## src/rtl/motor_ctrl_pkg.sv

```systemverilog
// Shared types and constants for the button/LED/motor control slice.
package motor_ctrl_pkg;

    typedef enum logic [1:0] {
        RELEASED,
        PRESS_CNT,
        PRESSED,
        RELEASE_CNT
    } dbnc_state_t;

    localparam int unsigned SYNC_STAGES = 2;

    localparam logic LED_ON  = 1'b1;
    localparam logic LED_OFF = 1'b0;

endpackage

```

## src/rtl/sync_2ff.sv

```systemverilog
// 1-bit flop-chain synchronizer for asynchronous board inputs; clears to 0 on reset.
module sync_2ff
    import motor_ctrl_pkg::*;
(
    input  logic clk,
    input  logic rst,
    input  logic d_i,
    output logic q_o
);

    logic [SYNC_STAGES-1:0] sync_d;
    logic [SYNC_STAGES-1:0] sync_q;

    always_comb begin
        sync_d = {sync_q[SYNC_STAGES-2:0], d_i};
    end

    always_ff @(posedge clk) begin
        if (rst) begin
            sync_q <= '0;
        end else begin
            sync_q <= sync_d;
        end
    end

    assign q_o = sync_q[SYNC_STAGES-1];

endmodule

```

## src/rtl/motor_toggle_debouncer.sv

```systemverilog
// Debounces a raw push-button into a toggle state with a one-cycle update strobe
// and an emergency-stop override that forces the state off.
module motor_toggle_debouncer
    import motor_ctrl_pkg::*;
#(
    parameter int unsigned DEBOUNCE_CYCLES = 1000
) (
    input  logic clk,
    input  logic rst,
    input  logic btn_raw,
    input  logic estop,
    output logic dbstate,
    output logic enable,
    output logic btn_level
);

    localparam int unsigned CNT_W = $clog2(DEBOUNCE_CYCLES + 1);
    // The counter already holds the samples seen before this edge, so the
    // current sample completes the run when the count reaches DEBOUNCE_CYCLES-1.
    localparam logic [CNT_W-1:0] CntLast = CNT_W'(DEBOUNCE_CYCLES - 1);
    localparam logic [CNT_W-1:0] CntOne  = CNT_W'(1);

    logic btn_s;

    sync_2ff u_sync_btn (
        .clk (clk),
        .rst (rst),
        .d_i (btn_raw),
        .q_o (btn_s)
    );

    dbnc_state_t      state_d, state_q;
    logic [CNT_W-1:0] cnt_d, cnt_q;
    logic             toggle;

    always_comb begin
        state_d = state_q;
        cnt_d   = cnt_q;
        toggle  = 1'b0;
        unique case (state_q)
            RELEASED: begin
                if (btn_s) begin
                    state_d = PRESS_CNT;
                    cnt_d   = CntOne;
                end
            end
            PRESS_CNT: begin
                if (!btn_s) begin
                    state_d = RELEASED;
                    cnt_d   = '0;
                end else if (cnt_q >= CntLast) begin
                    state_d = PRESSED;
                    cnt_d   = '0;
                    toggle  = 1'b1;
                end else begin
                    cnt_d = cnt_q + CntOne;
                end
            end
            PRESSED: begin
                if (!btn_s) begin
                    state_d = RELEASE_CNT;
                    cnt_d   = CntOne;
                end
            end
            RELEASE_CNT: begin
                if (btn_s) begin
                    state_d = PRESSED;
                    cnt_d   = '0;
                end else if (cnt_q >= CntLast) begin
                    state_d = RELEASED;
                    cnt_d   = '0;
                end else begin
                    cnt_d = cnt_q + CntOne;
                end
            end
            default: begin
                state_d = RELEASED;
                cnt_d   = '0;
            end
        endcase
    end

    // tgt_q is the state the consumers should end up with; dbstate follows it but
    // never changes on the cycle right after a strobe, so enable cannot repeat.
    logic tgt_d, tgt_q;
    logic dbstate_d, dbstate_q;
    logic enable_d, enable_q;

    always_comb begin
        tgt_d = tgt_q;
        if (estop) begin
            tgt_d = LED_OFF;
        end else if (toggle) begin
            tgt_d = (tgt_q == LED_ON) ? LED_OFF : LED_ON;
        end
        dbstate_d = enable_q ? dbstate_q : tgt_d;
        enable_d  = (dbstate_d != dbstate_q);
    end

    always_ff @(posedge clk) begin
        if (rst) begin
            state_q   <= RELEASED;
            cnt_q     <= '0;
            tgt_q     <= LED_OFF;
            dbstate_q <= LED_OFF;
            enable_q  <= 1'b0;
        end else begin
            state_q   <= state_d;
            cnt_q     <= cnt_d;
            tgt_q     <= tgt_d;
            dbstate_q <= dbstate_d;
            enable_q  <= enable_d;
        end
    end

    assign dbstate   = dbstate_q;
    assign enable    = enable_q;
    assign btn_level = (state_q == PRESSED) || (state_q == RELEASE_CNT);

endmodule

```

## config.mk

```make
export PLATFORM = ihp-sg13g2
export DESIGN_NAME = motor_toggle_debouncer
export DESIGN_NICKNAME = d
export VERILOG_FILES = /design/src/rtl/motor_ctrl_pkg.sv /design/src/rtl/sync_2ff.sv /design/src/rtl/motor_toggle_debouncer.sv
export SDC_FILE = /design/constraint.sdc
export NUM_CORES = 1
export LEC_CHECK = 0
export ABC_AREA = 0
export ABC_CLOCK_PERIOD_IN_PS = 1300
export BUFFER_PORTS_ARGS = -buffer_cell sg13g2_buf_1
export CAP_MARGIN = 40
export CELL_PAD_IN_SITES_DETAIL_PLACEMENT = 1
export CELL_PAD_IN_SITES_GLOBAL_PLACEMENT = 2
export CORE_MARGIN = 20
export CORE_UTILIZATION = 39
export CTS_BUF_LIST = sg13g2_buf_16
export CTS_CLUSTER_DIAMETER = 150
export DETAILED_ROUTE_END_ITERATION = 12
export MAX_ROUTING_LAYER = Metal4
export PLACE_DENSITY = 0.77
export SLEW_MARGIN = 20
export SYNTH_ARGS = -nofsm -noshare
export SYNTH_HDL_FRONTEND = slang
export SYNTH_SLANG_ARGS = --single-unit
```

## constraint.sdc

```tcl
create_clock -name clk -period 1.3 [get_ports clk]
set_input_delay 0.195 -clock clk [delete_from_list [all_inputs] [get_ports clk]]
set_output_delay 0.195 -clock clk [all_outputs]
set_load 0.03 [all_outputs]
```

==> flow_metrics.env <==
export IMPL_crit_slowest_cell="dfrbpq_1"
export IMPL_r2r_setup_slack_ns=0.12
export IMPL_startpoint="cnt_q[5]"
export IMPL_timing_critical_path_mode_cell="o21ai_1"
export IMPL_pre_cts_slack_ns=0.119
export IMPL_layout_setup_ws_ns=0.116
export IMPL_die_w_um=106
export IMPL_ys_seq_area_share_pct=49.5
export IMPL_cts_tree="done"
export IMPL_pin_count=7
export IMPL_dp_hpwl_um=2150
export IMPL_path_buf_inv=1
export IMPL_fillCellCount=280
export IMPL_overflow=0
export IMPL_cts_sinks=17
export IMPL_crit_arrival_ns=1.20
export IMPL_hold_buffers=0
export IMPL_critPathKind="flop to flop"
export IMPL_post_cts_resize_count=0
export IMPL_hold_path_class="input port to flop"
export IMPL_numCtsBuffers=5
export IMPL_synth_area_mm2=0.00168
export IMPL_clk_path_buf_depth=2
export IMPL_mostFrequentLayoutCells="dfrbpq_1, tiehi, buf_1, inv_1, o21ai_1"
export IMPL_switching_power_mw=0.211
export IMPL_drtIter0Drc=34
export IMPL_vias=778
export IMPL_p_total_mw=1.50
export IMPL_fin_crit_ns=1.18
export IMPL_core_area_mm2=0.00395
export IMPL_slew_headroom_pct=91.5
export IMPL_die_y_um=106
export IMPL_area_growth_pct=25.3
export IMPL_rsz0062_at_grt="false"
export IMPL_design_die_area_mm2=0.0112
export IMPL_final_nets=140
export IMPL_pwr_share_seq_pct=47.8
export IMPL_routed_wl_um=2780
export IMPL_cp_num_cells=6
export IMPL_worstPathRequired_ns=1.32
export IMPL_reg2reg_depth=6
export IMPL_p_leak_nw=111
export IMPL_status="finished, final reports clean"
export IMPL_crit_path_end_kind="flop"
export IMPL_first_pass_iters=4
export IMPL_antenna_found_initial=0
export IMPL_final_core_util_pct=53.4
export IMPL_start_kind="flop"
export IMPL_max_cap_violations=0
export IMPL_finClkSkew_ns=0.000852
export IMPL_grt_max_degree=9
export IMPL_grt_pass1_vias=817
export IMPL_drc=0
export IMPL_cts_setup_buffers=0
export IMPL_holdWs_ns=0.210
export IMPL_start_util_pct=42.6
export IMPL_syn_avg_cell_area_um2=16.3
export IMPL_grt_usage_pct=5.60
export IMPL_ant_nets=0
export IMPL_power_density_cell_area_mw_per_mm2=712
export IMPL_crit_family="compound AO/OA/AOI/OAI gates"
export IMPL_synth_cell_types=29
export IMPL_yosysWarnings=1
export IMPL_htree_num_levels=2
export IMPL_postSynthCellCount=103
export IMPL_min_period_over_period_pct=91.1
export IMPL_p_int_mw=1.29
export IMPL_grt_pass1_wl_um=4700
export IMPL_wl_metal2_um=1440
export IMPL_min_path_cells=2
export IMPL_io_buffers=6
export IMPL_hp_start="btn_raw"
export IMPL_critical_path_peak_fanout=7
export IMPL_wl_metal4_um=23
export IMPL_antennaDiodeCount=0
export IMPL_drt_vias_per_instance=5.68
export IMPL_tns_ns=0
export IMPL_r2r_start="cnt_q[5]"
export IMPL_multi_input_area_um2=789
export IMPL_crit_chain="and2_2 -> nand4_1 -> o21ai_1 -> buf_2 -> o21ai_1 -> a21o_1"
export IMPL_wl_metal3_um=1320
export IMPL_hold_viol=0
export IMPL_drive_gt1_share_pct=6.57
export IMPL_synth_seq_cells=17
export IMPL_swShare_pct=14.0
export IMPL_worst_pin_slew_ns=0.213
export IMPL_finalMaxSlewViolations=0
export IMPL_setup_violations=0
export IMPL_tap_cells=0
export IMPL_clk_pin_slew_ns=0.02
export IMPL_cts_root_buf="buf_16"
export IMPL_synth_top_flop_cell="dfrbpq_1"
export IMPL_drt_wirelength_per_cell_um=20.3
export IMPL_seq_area_um2=833
export IMPL_max_stage_delay_ns=0.22
export IMPL_gp_congestion=0.571
export IMPL_worstSkewPairLatency_ns=0.13
export IMPL_max_freq_mhz=844
export IMPL_fanout_violations=0
export IMPL_pwr_share_clk_pct=50.2
export IMPL_p_comb_share_pct=2.0
export IMPL_ir_drop_mv=5.50
export IMPL_num_rows=16
==> power groups by stage <==
stage                     registers, mW  clock network [mW]  logic (mW)
after floorplan                   0.722                   0      0.0208
after global placement            0.723                   0      0.0286
after detailed placement          0.723                   0      0.0288
after CTS                         0.718               0.768      0.0290
after global routing              0.718               0.792      0.0341
final                             0.718               0.754      0.0294
==> state kept, by name, indices dropped and copies added, names as in the netlist <==
register	flops
cnt_q	10
state_q	2
u_sync_btn.sync_q	2
dbstate	1
enable	1
tgt_q	1
==> cell families (layout without fill, tap and decap cells) <==
group                  count (synthesis)  count (layout)  synth area share, %
buffers and inverters                  8              26                 3.23
other                                  1              17                0.431
AO/OA/AOI/OAI                         23              23                 14.2
XOR/XNOR                               3               3                 2.59
multiplexers                           3               3                 3.23
flip-flops                            17              17                 49.5
AND/OR/NAND/NOR                       48              48                 26.8
==> per-layer routing <==
| layer | GRT usage, % | part of all wire, % | vias to the layer above |
|---|---|---|---|
| Metal1 | - | - | 430 |
| Metal3 | 6.74 | 47 | 7 |
| Metal2 | 9.67 | 52 | 341 |
| Metal5 | - | 0 | - |
| Metal4 | 0 | 0.83 | 0 |
==> path summary, 6_finish.rpt <==
path	to
worst max-delay path	cnt_q[6]
worst min-delay path	u_sync_btn.sync_q[0]
worst min register to register	u_sync_btn.sync_q[1]
worst max register to register	cnt_q[6]
==> worst register-to-register path: stages (launching register included) <==
cell and delay (ns):
dfrbpq_1 0.22, and2_2 0.16, nand4_1 0.14, o21ai_1 0.19, buf_2 0.16, o21ai_1 0.08
a21o_1 0.12
==> per-stage QoR <==
stage / instance area, um^2 / cells
2_1_floorplan: 1800 / 119
3_3_place_gp: 1870 / 129
3_5_place_dp: 1870 / 129
4_1_cts: 2110 / 137
5_1_grt: 2110 / 137
6_report: 2110 / 137
==> cell type report <==
class                      count  area share, %
sequential                    17           39.5
multi-input combinational     77           37.4
clock buffer                   5           10.7
tie                           17           5.85
timing repair buffer          12           4.21
inverter                       6           1.55
clock inverter                 3          0.774
==> cell usage after synthesis, types with 2 or more instances <==
library cell / number / area [um^2]
a221oi_1: 2 / 29.0
inv_1: 6 / 32.7
dfrbpq_1: 17 / 833
and4_1: 2 / 29.0
xnor2_1: 2 / 29.0
nor2_1: 8 / 58.1
a21oi_1: 6 / 54.4
nand4_1: 4 / 43.5
nand2b_1: 2 / 18.1
nor2b_1: 3 / 27.2
and2_1: 5 / 45.4
nand3_1: 5 / 45.4
nor3_1: 7 / 63.5
mux2_1: 3 / 54.4
o21ai_1: 9 / 81.6
or2_1: 2 / 18.1
a21o_1: 5 / 63.5
nand2_1: 4 / 29.0
Power figures use the tool's default switching activity.
